`config.mk`:
```
export PLATFORM = asap7
export DESIGN_NAME = melody_sequencer_flat
export DESIGN_NICKNAME = d
export VERILOG_FILES = /design/src/rtl/melody_sequencer_if.sv /design/src/rtl/melody_sequencer.sv /design/src/flat_wrapper.sv
export SDC_FILE = /design/constraint.sdc
export NUM_CORES = 1
export LEC_CHECK = 0
export BUFFER_PORTS_ARGS = -buffer_cell BUFx2_ASAP7_75t_R
export CORE_MARGIN = 1.2
export CORE_UTILIZATION = 40
export CORNER = BC
export CTS_CLUSTER_DIAMETER = 30
export DETAILED_ROUTE_END_ITERATION = 7
export GPL_TIMING_DRIVEN = 0
export PLACE_DENSITY = 0.56
export SYNTH_ARGS = -nofsm -noshare
export SYNTH_HDL_FRONTEND = slang
export SYNTH_SLANG_ARGS = --single-unit
```
`constraint.sdc`:
```
# times in ps, capacitances in fF
create_clock -name CLK -period 656 [get_ports CLK]
set_input_delay 131.2 -clock CLK [delete_from_list [all_inputs] [get_ports CLK]]
set_output_delay 131.2 -clock CLK [all_outputs]
set_load 0.5 [all_outputs]
```
`src/rtl/melody_sequencer_if.sv`:
```
// Control/status bundle between the melody sequencer and its host logic.
// The master side writes the note table and issues start/stop; the slave
// side (the sequencer) returns the tone period, gate and status.
interface melody_sequencer_if #(
   parameter int ADDR_W = 4
);
   logic              wr_en;
   logic [ADDR_W-1:0] wr_addr;
   logic [31:0]       wr_period;
   logic [15:0]       wr_dur;
   logic [ADDR_W:0]   num_notes;
   logic              loop;
   logic              start;
   logic              stop;
   logic [31:0]       period;
   logic              gate;
   logic [ADDR_W-1:0] note_idx;
   logic              busy;
   logic              done;

   modport master (
      output wr_en, wr_addr, wr_period, wr_dur, num_notes, loop, start, stop,
      input  period, gate, note_idx, busy, done
   );

   modport slave (
      input  wr_en, wr_addr, wr_period, wr_dur, num_notes, loop, start, stop,
      output period, gate, note_idx, busy, done
   );
endinterface

```
`src/rtl/melody_sequencer.sv`:
```
// Note sequencer feeding the square-wave tone generator. Plays a writable
// table of (half-period us, duration ms) entries in order, with an optional
// silent gap after each note, optional looping, and start/stop control.
module melody_sequencer #(
   parameter int CLK_F     = 200,
   parameter int MS_CYCLES = CLK_F * 1000,
   parameter int ADDR_W    = 4,
   parameter int GAP_MS    = 10
) (
   input  logic              CLK,
   input  logic              RESET_N,
   melody_sequencer_if.slave bus
);

   localparam int              DEPTH    = 1 << ADDR_W;
   localparam int              PRE_W    = (MS_CYCLES > 1) ? $clog2(MS_CYCLES) : 1;
   localparam logic [PRE_W-1:0] PRE_LAST = PRE_W'(MS_CYCLES - 1);
   localparam logic [PRE_W-1:0] PRE_ONE  = PRE_W'(1);
   localparam logic [15:0]     GAP_LEN  = 16'(GAP_MS);
   localparam logic [ADDR_W:0] IDX_ONE  = (ADDR_W + 1)'(1);

   typedef enum logic [2:0] {
      IDLE,
      FETCH,
      LOAD,
      PLAY,
      GAP
   } state_t;

   state_t            state;
   logic [47:0]       note_mem [DEPTH];
   logic [47:0]       rd_q;
   logic [ADDR_W-1:0] idx;
   logic [ADDR_W:0]   num_lat;
   logic              loop_lat;
   logic [PRE_W-1:0]  presc;
   logic [15:0]       ms_cnt;
   logic [31:0]       period_q;
   logic              gate_q;
   logic [ADDR_W-1:0] note_idx_q;
   logic              busy_q;
   logic              done_q;

   logic [31:0]       rd_period;
   logic [15:0]       rd_dur;
   logic              ms_tick;
   logic [15:0]       ms_next;
   logic [ADDR_W:0]   idx_inc;
   state_t            adv_state;
   logic [ADDR_W-1:0] adv_idx;
   logic              adv_end;

   assign rd_period = rd_q[47:16];
   assign rd_dur    = rd_q[15:0];
   assign ms_tick   = (presc == PRE_LAST);
   assign ms_next   = ms_cnt + 16'd1;
   assign idx_inc   = {1'b0, idx} + IDX_ONE;

   assign bus.period   = period_q;
   assign bus.gate     = gate_q;
   assign bus.note_idx = note_idx_q;
   assign bus.busy     = busy_q;
   assign bus.done     = done_q;

   // Table storage: write port from the host, registered read issued in FETCH.
   // rd_q only moves in FETCH, so a write to the playing entry is seen on its next fetch.
   always_ff @(posedge CLK) begin
      if (bus.wr_en)
         note_mem[bus.wr_addr] <= {bus.wr_period, bus.wr_dur};
      if (state == FETCH)
         rd_q <= note_mem[idx];
   end

   // Where to go after an entry finishes or is skipped: next entry, wrap, or end.
   always_comb begin
      adv_state = FETCH;
      adv_idx   = idx_inc[ADDR_W-1:0];
      adv_end   = 1'b0;
      if (idx_inc >= num_lat) begin
         if (loop_lat) begin
            adv_idx = '0;
         end else begin
            adv_state = IDLE;
            adv_idx   = idx;
            adv_end   = 1'b1;
         end
      end
   end

   // Sequencer FSM with ms timing and registered outputs.
   always_ff @(posedge CLK or negedge RESET_N) begin
      if (!RESET_N) begin
         state      <= IDLE;
         idx        <= '0;
         num_lat    <= '0;
         loop_lat   <= 1'b0;
         presc      <= '0;
         ms_cnt     <= '0;
         period_q   <= '0;
         gate_q     <= 1'b0;
         note_idx_q <= '0;
         busy_q     <= 1'b0;
         done_q     <= 1'b0;
      end else begin
         done_q <= 1'b0;
         if (state != IDLE && bus.stop) begin
            state    <= IDLE;
            busy_q   <= 1'b0;
            gate_q   <= 1'b0;
            period_q <= '0;
         end else begin
            unique case (state)
               IDLE: begin
                  if (bus.start && !bus.stop) begin
                     if (bus.num_notes == '0) begin
                        done_q <= 1'b1;
                     end else begin
                        num_lat  <= bus.num_notes;
                        loop_lat <= bus.loop;
                        idx      <= '0;
                        busy_q   <= 1'b1;
                        state    <= FETCH;
                     end
                  end
               end
               FETCH: begin
                  state <= LOAD;
               end
               LOAD: begin
                  if (rd_dur == '0) begin
                     state <= adv_state;
                     idx   <= adv_idx;
                     if (adv_end) begin
                        busy_q   <= 1'b0;
                        gate_q   <= 1'b0;
                        period_q <= '0;
                        done_q   <= 1'b1;
                     end
                  end else begin
                     period_q   <= rd_period;
                     gate_q     <= (rd_period != '0);
                     note_idx_q <= idx;
                     presc      <= '0;
                     ms_cnt     <= '0;
                     state      <= PLAY;
                  end
               end
               PLAY: begin
                  if (ms_tick) begin
                     presc <= '0;
                     if (ms_next == rd_dur) begin
                        if (GAP_MS > 0) begin
                           gate_q <= 1'b0;
                           ms_cnt <= '0;
                           state  <= GAP;
                        end else begin
                           state <= adv_state;
                           idx   <= adv_idx;
                           if (adv_end) begin
                              busy_q   <= 1'b0;
                              gate_q   <= 1'b0;
                              period_q <= '0;
                              done_q   <= 1'b1;
                           end
                        end
                     end else begin
                        ms_cnt <= ms_next;
                     end
                  end else begin
                     presc <= presc + PRE_ONE;
                  end
               end
               GAP: begin
                  if (ms_tick) begin
                     presc <= '0;
                     if (ms_next == GAP_LEN) begin
                        state <= adv_state;
                        idx   <= adv_idx;
                        if (adv_end) begin
                           busy_q   <= 1'b0;
                           gate_q   <= 1'b0;
                           period_q <= '0;
                           done_q   <= 1'b1;
                        end
                     end else begin
                        ms_cnt <= ms_next;
                     end
                  end else begin
                     presc <= presc + PRE_ONE;
                  end
               end
               default: begin
                  state <= IDLE;
               end
            endcase
         end
      end
   end

endmodule

```
`src/flat_wrapper.sv`:
```
// flat-port wrapper written by rule: the top's interface ports become plain ports
module melody_sequencer_flat 
#(
   parameter int CLK_F     = 200,
   parameter int MS_CYCLES = CLK_F * 1000,
   parameter int ADDR_W    = 4,
   parameter int GAP_MS    = 10
)
  (CLK, RESET_N, bus_wr_en, bus_wr_addr, bus_wr_period, bus_wr_dur, bus_num_notes, bus_loop, bus_start, bus_stop, bus_period, bus_gate, bus_note_idx, bus_busy, bus_done);
  melody_sequencer_if #(.ADDR_W(ADDR_W)) bus_i ();
  input  logic CLK;
  input  logic RESET_N;
  input wire logic [$bits(bus_i.wr_en)-1:0] bus_wr_en;
  input wire logic [$bits(bus_i.wr_addr)-1:0] bus_wr_addr;
  input wire logic [$bits(bus_i.wr_period)-1:0] bus_wr_period;
  input wire logic [$bits(bus_i.wr_dur)-1:0] bus_wr_dur;
  input wire logic [$bits(bus_i.num_notes)-1:0] bus_num_notes;
  input wire logic [$bits(bus_i.loop)-1:0] bus_loop;
  input wire logic [$bits(bus_i.start)-1:0] bus_start;
  input wire logic [$bits(bus_i.stop)-1:0] bus_stop;
  output wire logic [$bits(bus_i.period)-1:0] bus_period;
  output wire logic [$bits(bus_i.gate)-1:0] bus_gate;
  output wire logic [$bits(bus_i.note_idx)-1:0] bus_note_idx;
  output wire logic [$bits(bus_i.busy)-1:0] bus_busy;
  output wire logic [$bits(bus_i.done)-1:0] bus_done;
  assign bus_i.wr_en = bus_wr_en;
  assign bus_i.wr_addr = bus_wr_addr;
  assign bus_i.wr_period = bus_wr_period;
  assign bus_i.wr_dur = bus_wr_dur;
  assign bus_i.num_notes = bus_num_notes;
  assign bus_i.loop = bus_loop;
  assign bus_i.start = bus_start;
  assign bus_i.stop = bus_stop;
  assign bus_period = bus_i.period;
  assign bus_gate = bus_i.gate;
  assign bus_note_idx = bus_i.note_idx;
  assign bus_busy = bus_i.busy;
  assign bus_done = bus_i.done;
  melody_sequencer #(.CLK_F(CLK_F), .MS_CYCLES(MS_CYCLES), .ADDR_W(ADDR_W), .GAP_MS(GAP_MS)) u_core (.CLK(CLK), .RESET_N(RESET_N), .bus(bus_i));
endmodule
```
Word level (Yosys, flattened, before mapping):

Memory sizes are Yosys's and may differ from the RTL's. A register that Yosys moved wholly into a read port is not among the register bits.
Cells that the tools add are included.

* memories kept: 1
* memory bits (read-only): 0
* RAM bits: 768
* output and inout port bits: 39
* bits in registers: 86
* logic and storage cells: 127
* latch bits: 0

Memories
* u_core.note_mem: depth 16, bits a word 48, rd ports 1, clocked after memory_dff 1, write ports 1, line melody_sequencer.sv:31 `logic [47:0] note_mem [DEPTH];`

* shift operators: 0
* bitwise operators: 3
* $lt $le $gt $ge: 1
* muxes and demuxes: 62
* $mul: 0
* $add $sub $neg: 3
* equal/unequal tests: 22
* divide/modulo/power cells: 0
* reductions and logical operators: 24

Operators by type and width (number)
* 32-bit two-way mux: 5
* 16-bit two-way mux: 5
* 32-bit case mux with 2 select lines: 1
* 16-bit case mux with 3 select lines: 1
* 18-bit two-way mux: 2
* 18-bit case mux with 2 select lines: 1
* 32-bit nonzero test: 1
* 4-bit two-way mux: 7
* 3-bit two-way mux: 9
* 1-bit two-way mux: 26
* 18-bit by 1-bit adder with 18-bit output, second input constant: 1
* 18-bit == test, second input constant: 1
* 3-bit by 1-bit inequality test with 1-bit output, second input constant: 6
* 6-bit AND reduction: 3
* 16-bit by 1-bit adder with 16-bit output, second input constant: 1
* 16-bit == test: 1
* 16-bit by 4-bit == test with 1-bit output, second input constant: 1
* 16-bit logical NOT: 1
* 3-bit case mux with 5 select lines: 1
* 4-bit case mux with 3 select lines: 1
* 3-bit nonzero test: 4
* 2-bit by 1-bit inequality test with 1-bit output, second input constant: 5
* 1-bit case mux with 3 select lines: 3
* 3-bit AND reduction: 3
* other kinds (18): 25

Logic depth before layout (Yosys ltp):

Gate-level depths: netlist of the first run.

* word-level depth: 8
* gate-level depth with buffers: 14
* gate-level depth less buffers: 9

Worst setup path after synthesis of the first run:

OpenSTA, ideal clock, no wires.

* kind: flip-flop to flip-flop
* from: reg u_core.ms_cnt[2]
* to: reg u_core.idx[1]
* slack: 327.7 ps
* arrival: 313.5 ps
* stages on the path, launching flop included: 11
* setup time: 14.8 ps
* data required time: 641.2 ps
* buffers on the path: 1
* clock period less this slack: 328.3 ps
* cells stage by stage: DFFASRHQNx1 -> OR4x1 -> BUFx4f -> OR3x1 -> OR5x1 -> AND2x4 -> OR5x1 -> AND2x2 -> AOI211x1 -> AND2x4 -> AO221x2

* longest elaborated chain between the ends: 4

Ends and longest elaborated chain
* start, declared: line melody_sequencer.sv:37 `logic [15:0] ms_cnt;`
* start signal, assigned: line melody_sequencer.sv:167 `ms_cnt <= ms_next;`
* start signal, assigned: line melody_sequencer.sv:186 `ms_cnt <= ms_next;`
* 16-bit by 1-bit adder with 16-bit output: line melody_sequencer.sv:56 `assign ms_next = ms_cnt + 16'd1;`
* 16-bit by 4-bit == test with 1-bit output: line melody_sequencer.sv:176 `if (ms_next == GAP_LEN) begin`
* 2-bit by 1-bit inequality test with 1-bit output (no source line)
* 7-bit AND reduction (no source line)
* end signal, assigned: line melody_sequencer.sv:132 `idx <= adv_idx;`
* end signal, assigned: line melody_sequencer.sv:158 `idx <= adv_idx;`
* end signal, assigned: line melody_sequencer.sv:178 `idx <= adv_idx;`
* end, declared: line melody_sequencer.sv:33 `logic [ADDR_W-1:0] idx;`

No other way between the ends.
A chain may end at the register's enable or synchronous reset.

Final worst setup path of the first run:

* from: reg u_core.ms_cnt[2]
* to: reg u_core.period_q[18] (netlist: u_core.bus.period[18])

* longest elaborated chain between the ends: 4

Ends and longest elaborated chain
* 16-bit by 1-bit adder with 16-bit output: line melody_sequencer.sv:56
* 16-bit by 4-bit == test with 1-bit output: line melody_sequencer.sv:176
* 3-bit by 1-bit inequality test with 1-bit output (no source line)
* 3-bit AND reduction (no source line)
* end signal, assigned: line melody_sequencer.sv:140 `period_q <= rd_period;`
* end, declared: line melody_sequencer.sv:38 `logic [31:0] period_q;`

No other way between the ends.

==> impl_summary.log, run 1 <==
[metrics] Via Count: 40169
[metrics] aggregate global-route resource usage: 11.6%
[metrics] Final Cycle Share: 55.3%
[metrics] total M3 wirelength after detailed routing: 7450 um
[metrics] flops & latches, synth: 902
[metrics] first-pass GRT wire length: 22800 um
[metrics] Die Span X: 40.4 um
[metrics] yosys synthesis warning count: 1
[metrics] final setup skew: 11.0 ps
[metrics] RSZ-0062 raised after global routing: false
[metrics] result of the run: finished clean
[metrics] routed length per placed instance: 3.37 um
[metrics] Post-Syn Area: 576 um2
[metrics] complex-gate fraction of the synthesized area: 27.7%
[metrics] final setup TNS: 0 ps
[metrics] number of nets at the end of the flow: 4524
[metrics] number of hold buffers added after CTS: 0
[metrics] Worst setup SP type: flip-flop
[metrics] Finish-stage setup viols: 0
[metrics] crit path kind: flip-flop to flip-flop
[metrics] total iterations of the first detailed-routing run: 5
[metrics] crit path buf inv count: 3
[metrics] cell-by-cell trace of the critical path: OR4x1 -> BUFx4f -> OR3x1 -> OR5x1 -> AND2x4 -> OR5x1 -> NAND3x1 -> OA21x2 -> BUFx6f -> BUFx12f -> OAI22x1
[metrics] parity-gate share of the synthesized area counting xor and xnor cells: 0.724%
[metrics] Tightest Pin Transition: 84.6 ps
[metrics] Core Rows: 140
[metrics] average footprint of a synthesized cell: 0.136 um2
[metrics] filler-free cell count of the finished design: 4847
[metrics] core occupancy in the finished layout: 43.1%
[metrics] Clock H-tree levels: 2
[metrics] DP Cell Count: 4761
[metrics] pin count of the biggest net entering global routing: 87
[metrics] DRT iter0 DRCs: 833
[metrics] Cells after Synth: 4225
[metrics] routability congestion estimate from global placement: 0.614
[metrics] Crit path top cell by count: OR5x1_ASAP7_75t_R
[metrics] Hold Vio Cnt, Final: 0
[metrics] top post-synthesis cells by area: DFFHQNx1_ASAP7_75t_R 41%, AO21x1_ASAP7_75t_R 18%, NOR2x1_ASAP7_75t_R 12%, DFFASRHQNx1_ASAP7_75t_R 5.7%, BUFx2_ASAP7_75t_R 4.7%
[metrics] required time reported for the critical path endpoint: 724 ps
[metrics] Syn-to-layout area delta: 7.15%
[metrics] Initial Util: 40.2%
[metrics] power per cell area: 11400 nW/um2
[metrics] Slowest-stage cell, CP: DFFASRHQNx1_ASAP7_75t_R
[metrics] critical path arrival: 431 ps
[metrics] number of top-level pins: 102
[metrics] simple-gate portion of the synthesized area: 18.9%
[metrics] post-route M2 wirelength: 6960 um
[metrics] Final HPWL DP: 12300 um
[metrics] M4 layer wire length in the routed design: 1650 um
[metrics] Worst IR Drop VDD: 0.00525 V
[metrics] dominant combinational cell family by area after synthesis: compound AO/OA/AOI/OAI gates
[metrics] fraction of final layout cells sized beyond drive strength 1: 21.4%
[metrics] number of buffers added by the clock tree synthesis step: 47
[metrics] # Post-CTS Setup Buffers: 0
[metrics] maximum fanout along the worst path: 10
[metrics] number of pins with negative max-slew slack in the final report: 0
[metrics] overall die area: 1630 um2
[metrics] Pwr Total: 7.06 mW
[metrics] final WL: 16300 um
[metrics] Lkg Pwr: 361 nW
[metrics] Sinks on Clock Net: 902
[metrics] DRC violation count after routing: 0
[metrics] post-CTS sizing: 0
[metrics] final critical path time including I/O delays and setup: 363 ps
[metrics] relative slew slack: 73.6%
[metrics] clock tree from TritonCTS: done
[metrics] Core Footprint: 1430 um2
[metrics] worst setup slack after placement: 303 ps
[metrics] maximum capacitance violations: 0
[metrics] Root Buffer: BUFx8_ASAP7_75t_R
[metrics] clock-pin transition on the worst setup and hold timing paths: 16 ps
[metrics] Max Freq: 2760 MHz
[metrics] GRT Residual Overflow: 0
[metrics] area fraction of the dominant cell type after synthesis: 41.3%
[metrics] number of antenna cells inserted: 0
[metrics] adder-cell area share of the yosys netlist: 0.0228%
[metrics] filler cell count: 7210
[metrics] count of distinct cell types in the synthesized netlist: 46
[metrics] residual antenna-violating net count after detailed routing: 0
[metrics] CP endpoint kind: flip-flop
[metrics] final critical-path setup slack: 293 ps
[metrics] Die Height: 40.4 um
[metrics] maximum root-to-sink buffer count: 3
[metrics] Hold WC Path Type: flip-flop to flip-flop
[metrics] delay-heaviest family, CP: simple AND/OR/NAND/NOR gates
[metrics] via count of the first global-routing pass: 34261
[metrics] Port Buffers: 100
[metrics] sequential cell area fraction in the yosys report: 47.0%
[metrics] routed via count divided by cell count: 8.29
[metrics] post-synthesis cell type with the largest combined area: DFFHQNx1_ASAP7_75t_R
[metrics] worst skew pair latency: 83 ps
[metrics] stage delay of the slowest cell on the critical path: 60 ps
[kinds of logic after synthesis]
| logic type | after synthesis |
|---|---|
| flops | 902 |
| other cells | 1 |
| simple gates | 1223 |
| buf+inv | 470 |
| compound gates | 1602 |
| xor+xnor | 26 |
| fa+ha+maj | 1 |
[cells in the final DEF, fill, tap and decap left out, types with 16 or more instances in the layout]
cell type,instances
XNOR2x2_ASAP7_75t_R,19
OA211x2_ASAP7_75t_R,30
AO221x1_ASAP7_75t_R,177
TIEHIx1_ASAP7_75t_R,86
INVx1_ASAP7_75t_R,80
AND3x1_ASAP7_75t_R,71
AND2x2_ASAP7_75t_R,232
BUFx16f_ASAP7_75t_R,46
OR3x1_ASAP7_75t_R,33
NAND2x1_ASAP7_75t_R,26
OA21x2_ASAP7_75t_R,49
NOR2x1_ASAP7_75t_R,789
AO222x2_ASAP7_75t_R,16
AO21x1_ASAP7_75t_R,1198
OAI22x1_ASAP7_75t_R,39
AND4x1_ASAP7_75t_R,19
AOI21x1_ASAP7_75t_R,55
BUFx2_ASAP7_75t_R,481
DFFHQNx1_ASAP7_75t_R,816
DFFASRHQNx1_ASAP7_75t_R,86
[final timing paths]
| check | from | endpoint | slack [ps] | cells after the start |
|---|---|---|---|---|
| max | u_core.ms_cnt[2] | u_core.bus.period[18] | 293 | 11 |
| min | u_core.rd_q[19] | u_core.bus.period[3] | 35 | 1 |
| max reg2reg | u_core.ms_cnt[2] | u_core.bus.period[18] | 293 | 11 |
| min reg2reg | u_core.rd_q[19] | u_core.bus.period[3] | 35 | 1 |
| max in group asynchronous | RESET_N | u_core.bus.period[21] | 514 | 3 |
| min in group asynchronous | RESET_N | u_core.ms_cnt[12] | 51 | 1 |
[where the power goes]
part | total, mW | switching [mW] | internal, mW
sequential | 3.39 | 0.442 | 2.95
clock | 1.54 | 0.751 | 0.790
combinational | 2.13 | 0.953 | 1.18
[state kept, by name, indices dropped and copies added (netlist names)]
| register | cells |
|---|---|
| u_core.note_mem | 768 |
| u_core.rd_q | 48 |
| u_core.bus.period | 32 |
| u_core.presc | 18 |
| u_core.ms_cnt | 16 |
| u_core.num_lat | 5 |
| u_core.bus.note_idx | 4 |
| u_core.idx | 4 |
| u_core.state | 3 |
| u_core.bus.busy | 1 |
| u_core.bus.done | 1 |
| u_core.bus.gate | 1 |
| u_core.loop_lat | 1 |
[synth_stat cells, drive strengths merged]
| library cell | number |
|---|---|
| AND2 | 234 |
| AND3 | 71 |
| AND4 | 19 |
| AND5 | 7 |
| AO21 | 1201 |
| AO211 | 1 |
| AO22 | 4 |
| AO221 | 178 |
| AO222 | 16 |
| AO31 | 2 |
| AO32 | 5 |
| AOI21 | 55 |
| AOI211 | 1 |
| BUF | 389 |
| DFFASRHQN | 86 |
| DFFHQN | 816 |
| INV | 81 |
| MAJ | 1 |
| NAND2 | 26 |
| NAND3 | 5 |
| NOR2 | 789 |
| NOR3 | 6 |
| OA21 | 49 |
| OA211 | 30 |
| OA22 | 1 |
| OA31 | 5 |
| OA33 | 1 |
| OAI21 | 14 |
| OAI22 | 39 |
| OR2 | 15 |
| OR3 | 34 |
| OR4 | 12 |
| OR5 | 5 |
| TIEHI | 1 |
| XNOR2 | 19 |
| XOR2 | 7 |
[routing by layer]
| layer | vias up | share of wire [%] | global-route usage (%) |
|---|---|---|---|
| M4 | 151 | 10 | 3.09 |
| M5 | 4 | 1.7 | 1.53 |
| M7 | - | 0 | 0 |
| M6 | 0 | 0 | 0 |
| M3 | 2121 | 46 | 22.3 |
| M2 | 22953 | 43 | 29.8 |
| M1 | 14940 | - | - |
[area by class of cell]
cell class                      count  area [um2]  area share (%)
Tap cell                          351        10.2            1.66
Tie cell                           86        3.76           0.609
Timing Repair Buffer              102        7.93            1.28
Multi-Input combinational cell   2852         273            44.1
Clock inverter                     13       0.977           0.158
Sequential cell                   902         271            43.8
Clock buffer                       71        18.4            2.97
Inverter                           81        3.56           0.576
Buffer                            389        29.5            4.78
[per-stage QoR]
stage	hold slack, ps	area [um2]
final	35.1	617
after global routing	37.2	617
after CTS	35.2	617
after detailed placement	39.0	597
after global placement	38.7	597
after floorplan	37.1	580
Note: power is estimated with default switching activity, not from simulation.
==> run 2: changes to the inputs <==
- clock period: 656 -> 365 ps (I/O delays scaled with it)
==> run 2 against run 1 <==
  * Hold slack worse by 23 ps
  * Via count is 0.22% higher
  * First-iteration DRC count is 2.3% lower
  * Sequential share of layout area is 0.084 points lower
  * Global-route usage hardly changed
  * Clock-buffer cell count stayed put
  * Register-to-register slack worse by 290 ps
==> impl_summary.log, run 2 (synthesis results as in run 1) <==
[metrics] Hold WC Path Type: primary input to flip-flop
[metrics] Tightest Pin Transition: 83.7 ps
[metrics] number of antenna cells inserted: 0
[metrics] Slowest-stage cell, CP: OR5x1_ASAP7_75t_R
[metrics] number of pins with negative max-slew slack in the final report: 0
[metrics] multi-input gate area in the final layout: 273 um2
[metrics] CP endpoint kind: flip-flop
[metrics] M4 layer wire length in the routed design: 1620 um
[metrics] total M3 wirelength after detailed routing: 7450 um
[metrics] post-route M2 wirelength: 6990 um
[metrics] result of the run: finished clean
[metrics] Syn-to-layout area delta: 7.36%
[metrics] DRC violation count after routing: 0
[metrics] most used cells in the layout excluding fill and tap cells: 1198 x AO21x1_ASAP7_75t_R, 816 x DFFHQNx1_ASAP7_75t_R, 789 x NOR2x1_ASAP7_75t_R
[metrics] Clock H-tree levels: 2
[metrics] clock tree from TritonCTS: done
[metrics] via count of the first global-routing pass: 34293
[metrics] Port Buffers: 100
[metrics] Initial Util: 40.2%
[metrics] clock-pin transition on the worst setup and hold timing paths: 18 ps
[metrics] top register by number of flip-flops: u_core.note_mem
[metrics] Crit path top cell by count: BUFx6f_ASAP7_75t_R
[metrics] first-pass GRT wire length: 22800 um
[metrics] Worst IR Drop VDD: 0.00944 V
[metrics] routability congestion estimate from global placement: 0.614
[metrics] final critical path time including I/O delays and setup: 357 ps
[metrics] RSZ-0062 raised after global routing: false
[metrics] routed via count divided by cell count: 8.28
[metrics] final setup TNS: 0 ps
[metrics] GRT Residual Overflow: 0
[metrics] Finish-stage setup viols: 0
[metrics] final WL: 16400 um
[metrics] delay-heaviest family, CP: simple AND/OR/NAND/NOR gates
[metrics] number of flip-flops in the largest register: 768
[metrics] Storage cell area: 271 um2
[metrics] Die Span X: 40.4 um
[metrics] Max Freq: 2800 MHz
[metrics] overall die area: 1630 um2
[metrics] worst reg2reg startpoint: u_core.ms_cnt[4]
[metrics] DRT iter0 DRCs: 814
[metrics] total iterations of the first detailed-routing run: 4
[metrics] Hold Vio Cnt, Final: 0
[metrics] maximum fanout along the worst path: 10
[metrics] startpoint of the worst hold path: bus_wr_dur[9]
[metrics] worst skew pair latency: 84 ps
[metrics] filler cell count: 7209
[metrics] number of top-level pins: 102
[metrics] Final HPWL DP: 12300 um
[metrics] maximum capacitance violations: 0
[metrics] maximum root-to-sink buffer count: 3
[metrics] final setup skew: 10.5 ps
[metrics] Worst setup SP type: flip-flop
[metrics] Core Rows: 140
[metrics] Core Footprint: 1430 um2
[metrics] critical path arrival: 425 ps
[metrics] aggregate global-route resource usage: 11.6%
[metrics] number of buffers added by the clock tree synthesis step: 47
[metrics] cell-by-cell trace of the critical path: BUFx6f -> OR4x1 -> BUFx6f -> OR3x1 -> OR5x1 -> AND2x4 -> OR5x1 -> NAND3x1 -> OA21x2 -> BUFx6f -> BUFx12f -> OAI22x1
[metrics] Final Hold Slack: 12.5 ps
[metrics] crit path buf inv count: 4
[metrics] Root Buffer: BUFx8_ASAP7_75t_R
[metrics] most frequent standard cell in the layout excluding fill and tap cells: AO21x1_ASAP7_75t_R
[metrics] Lkg Pwr: 362 nW
[metrics] stage delay of the slowest cell on the critical path: 46 ps
[metrics] crit path kind: flip-flop to flip-flop
[metrics] launch point of the worst path: u_core.ms_cnt[4]
[metrics] required time reported for the critical path endpoint: 434 ps
[metrics] fraction of final layout cells sized beyond drive strength 1: 21.7%
[metrics] Sinks on Clock Net: 902
[metrics] Via Count: 40259
[metrics] power per cell area: 20600 nW/um2
[metrics] relative slew slack: 73.8%
[metrics] pin count of the biggest net entering global routing: 87
[metrics] filler-free cell count of the finished design: 4862
[metrics] routed length per placed instance: 3.36 um
[metrics] DP Cell Count: 4761
[metrics] Die Height: 40.4 um
[metrics] residual antenna-violating net count after detailed routing: 0
[metrics] Final Cycle Share: 97.7%
[metrics] number of nets at the end of the flow: 4539
-- run 2: changes by cell type in the layout (fill, tap and decap cells not counted), sizes merged --
cell	delta
BUF	+15
-- run 2: final timing paths --
kind / to / slack, ps / depth (start not counted)
worst min register to register: u_core.bus.period[3] / 35 / 1
min in group asynchronous: u_core.ms_cnt[2] / 13 / 3
worst max-delay path: u_core.bus.period[18] / 8 / 12
worst min-delay path: u_core.note_mem[11][9] / 12 / 2
max in group asynchronous: u_core.bus.period[21] / 262 / 5
worst max register to register: u_core.bus.period[18] / 8 / 12
-- run 2: metrics by stage --
| step | setup slack, ps | util (%) | total power, mW | cell area [um2] |
|---|---|---|---|---|
| 2_1_floorplan | 36.7 | - | 9.35 | 580 |
| 6_report | 8.30 | 43.2 | 12.7 | 619 |
| 4_1_cts | 5.44 | 43.1 | 12.7 | 617 |
| 3_3_place_gp | 11.9 | 41.7 | 10.0 | 597 |
| 3_5_place_dp | 12.3 | 41.7 | 10.0 | 597 |
| 5_1_grt | 1.36 | 43.2 | 13.1 | 619 |
-- run 2: timing repair --
item,4_1_cts,5_1_grt
hold buffers,6,3
hold endpoints to repair,6,9
setup endpoints to repair,0,31
setup buffers,0,6
gates resized for setup,0,0
-- run 2: routing by layer --
layer  up-vias  GRT usage (%)
M7           -              0
M6           0              0
M5           4           1.53
M4         172           3.10
M3        2079           22.3
M2       23034           29.8
M1       14970              -
-- run 2: cell type report --
| type | instances | share of cell area [%] |
|---|---|---|
| multi-input combinational | 2852 | 44.1 |
| inverter | 81 | 0.575 |
| timing repair buffer | 117 | 1.47 |
| buffer | 389 | 4.77 |
| tie | 86 | 0.608 |
| sequential | 902 | 43.7 |
| clock inverter | 13 | 0.158 |
| clock buffer | 71 | 2.97 |
| tap | 351 | 1.65 |
-- run 2: where the power goes --
part	switching, mW	internal, mW	leakage, nW	total (mW)
Sequential	0.793	5.30	133	6.09
Clock	1.35	1.42	18.7	2.77
Combinational	1.72	2.14	210	3.85
Total	3.86	8.85	362	12.7
==> run 3: changes to the inputs <==
- CORE_ASPECT_RATIO: unset -> 2
==> run 3 against run 2 <==
  * Die area rose by 0.68%
  * Flip-flop and latch count did not move
  * Sequential power barely moved
==> impl_summary.log, run 3 (synthesis results as in run 1) <==
[metrics] post-CTS sizing: 0
[metrics] Via Count: 41618
[metrics] Pwr Total: 13.3 mW
[metrics] Die Height: 56.1 um
[metrics] crit path buf inv count: 3
[metrics] Port Buffers: 100
[metrics] relative slew slack: 71.9%
[metrics] number of buffers added by the clock tree synthesis step: 42
[metrics] top register by number of flip-flops: u_core.note_mem
[metrics] routed via count divided by cell count: 8.34
[metrics] delay-heaviest family, CP: simple AND/OR/NAND/NOR gates
[metrics] routability congestion estimate from global placement: 0.620
[metrics] maximum capacitance violations: 0
[metrics] number of antenna cells inserted: 0
[metrics] Hold Vio Cnt, Final: 0
[metrics] crit path kind: flip-flop to flip-flop
[metrics] stage delay of the slowest cell on the critical path: 57 ps
[metrics] worst reg2reg startpoint: u_core.ms_cnt[6]
[metrics] number of hold buffers added after CTS: 0
[metrics] most used cells in the layout excluding fill and tap cells: 1198 x AO21x1_ASAP7_75t_R, 816 x DFFHQNx1_ASAP7_75t_R, 789 x NOR2x1_ASAP7_75t_R
[metrics] result of the run: finished clean
[metrics] worst setup slack after placement: 9.79 ps
[metrics] Storage cell area: 271 um2
[metrics] fraction of final layout cells sized beyond drive strength 1: 21.4%
[metrics] Root Buffer: BUFx16f_ASAP7_75t_R
[metrics] final setup skew: 13.0 ps
[metrics] RSZ-0062 raised after global routing: false
[metrics] maximum root-to-sink buffer count: 3
[metrics] Worst setup SP type: flip-flop
[metrics] power per cell area: 21200 nW/um2
[metrics] Max Freq: 2840 MHz
[metrics] GRT Residual Overflow: 0
[metrics] Hold WC Path Type: primary input to async pin
[metrics] M4 layer wire length in the routed design: 1060 um
[metrics] Core Rows: 198
[metrics] post-route M2 wirelength: 5710 um
[metrics] number of pins with negative max-slew slack in the final report: 0
[metrics] Finish-stage setup viols: 0
[metrics] critical path arrival: 415 ps
[metrics] worst skew pair latency: 77 ps
[metrics] cell-by-cell trace of the critical path: OR4x1 -> BUFx6f -> OR3x1 -> OR5x1 -> AND2x4 -> OR5x1 -> NAND3x1 -> OA21x2 -> BUFx6f -> BUFx12f -> OAI22x1
[metrics] total M3 wirelength after detailed routing: 11100 um
[metrics] Lkg Pwr: 367 nW
[metrics] final WL: 19100 um
[metrics] required time reported for the critical path endpoint: 428 ps
[metrics] Worst IR Drop VDD: 0.00771 V
[metrics] aggregate global-route resource usage: 13.4%
[metrics] most frequent standard cell in the layout excluding fill and tap cells: AO21x1_ASAP7_75t_R
[metrics] total iterations of the first detailed-routing run: 4
[metrics] routed length per placed instance: 3.82 um
[metrics] RR Endpoint: u_core.bus.period[17]
[metrics] DRT iter0 DRCs: 943
[metrics] Die Span X: 29.2 um
[metrics] Core Footprint: 1430 um2
[metrics] DRC violation count after routing: 0
[metrics] final setup TNS: 0 ps
[metrics] maximum fanout along the worst path: 10
[metrics] number of nets at the end of the flow: 4523
[metrics] Initial Util: 40.2%
[metrics] Syn-to-layout area delta: 8.74%
[metrics] via count of the first global-routing pass: 35848
[metrics] filler cell count: 7298
[metrics] CP endpoint kind: flip-flop
[metrics] Final HPWL DP: 14400 um
[metrics] Slowest-stage cell, CP: DFFASRHQNx1_ASAP7_75t_R
[metrics] residual antenna-violating net count after detailed routing: 0
[metrics] overall die area: 1640 um2
[metrics] flop2flop setup slack: 13 ps
[metrics] Clock H-tree levels: 2
[metrics] Tightest Pin Transition: 89.8 ps
[metrics] Final Cycle Share: 96.5%
[metrics] Sinks on Clock Net: 902
[metrics] clock tree from TritonCTS: done
[metrics] pin count of the biggest net entering global routing: 87
[metrics] Worst Reg2Reg Path Length in Cells: 11
[metrics] clock-pin transition on the worst setup and hold timing paths: 15 ps
[metrics] final critical-path setup slack: 12.9 ps
[metrics] number of flip-flops in the largest register: 768
[metrics] final critical path time including I/O delays and setup: 352 ps
[metrics] number of top-level pins: 102
[metrics] multi-input gate area in the final layout: 273 um2
[metrics] first-pass GRT wire length: 25600 um
## run 3: final cells by class
type | instances | area share (%)
sequential | 902 | 43.2
multi-input combinational | 2852 | 43.5
clock inverter | 12 | 0.207
buffer | 389 | 4.71
inverter | 81 | 0.568
timing repair buffer | 106 | 1.33
tie | 86 | 0.600
clock buffer | 65 | 3.60
tap | 496 | 2.31
## run 3: repair_timing
| item | 4_1_cts | 5_1_grt |
|---|---|---|
| setup buffers | 1 | 3 |
| hold endpoints to repair | 0 | 0 |
| setup endpoints to repair | 1 | 13 |
| pin swaps | 0 | 3 |
## run 3: how the worst max path moves through the flow
stage	to	cells past startpoint	slack (ps)	startpoint
finish	u_core.bus.period[17]	11	13	u_core.ms_cnt[6]
detailed placement	u_core.idx[1]	10	10	u_core.ms_cnt[2]
CTS	u_core.idx[1]	10	3	u_core.ms_cnt[6]
global placement	u_core.idx[1]	10	11	u_core.ms_cnt[2]
floorplan	u_core.idx[1]	10	37	u_core.ms_cnt[2]
global route	u_core.bus.period[26]	12	3	u_core.ms_cnt[1]
## run 3: stage by stage
stage	hold WS (ps)	std cells	util, %	instance area [um2]
after CTS	1.10	4984	43.7	626
after global routing	2.93	4989	43.8	627
after global placement	38.8	4906	42.0	602
final	8.25	4989	43.8	627
after floorplan	37.1	4310	-	580
after detailed placement	38.5	4906	42.0	602
## run 3: per-layer routing
layer / global-route usage, % / part of all wire [%]
M3: 33.3 / 58
M4: 1.93 / 5.6
M6: 0.00750 / 0.0052
M5: 5.40 / 6.3
M7: 0.147 / 0.13
M2: 23.2 / 30
## run 3: where the power goes
group,total (mW),switching (mW),internal (mW),leakage (nW)
combinational,3.97,1.83,2.14,209
sequential,6.09,0.798,5.29,133
clock,3.23,1.37,1.86,23.8
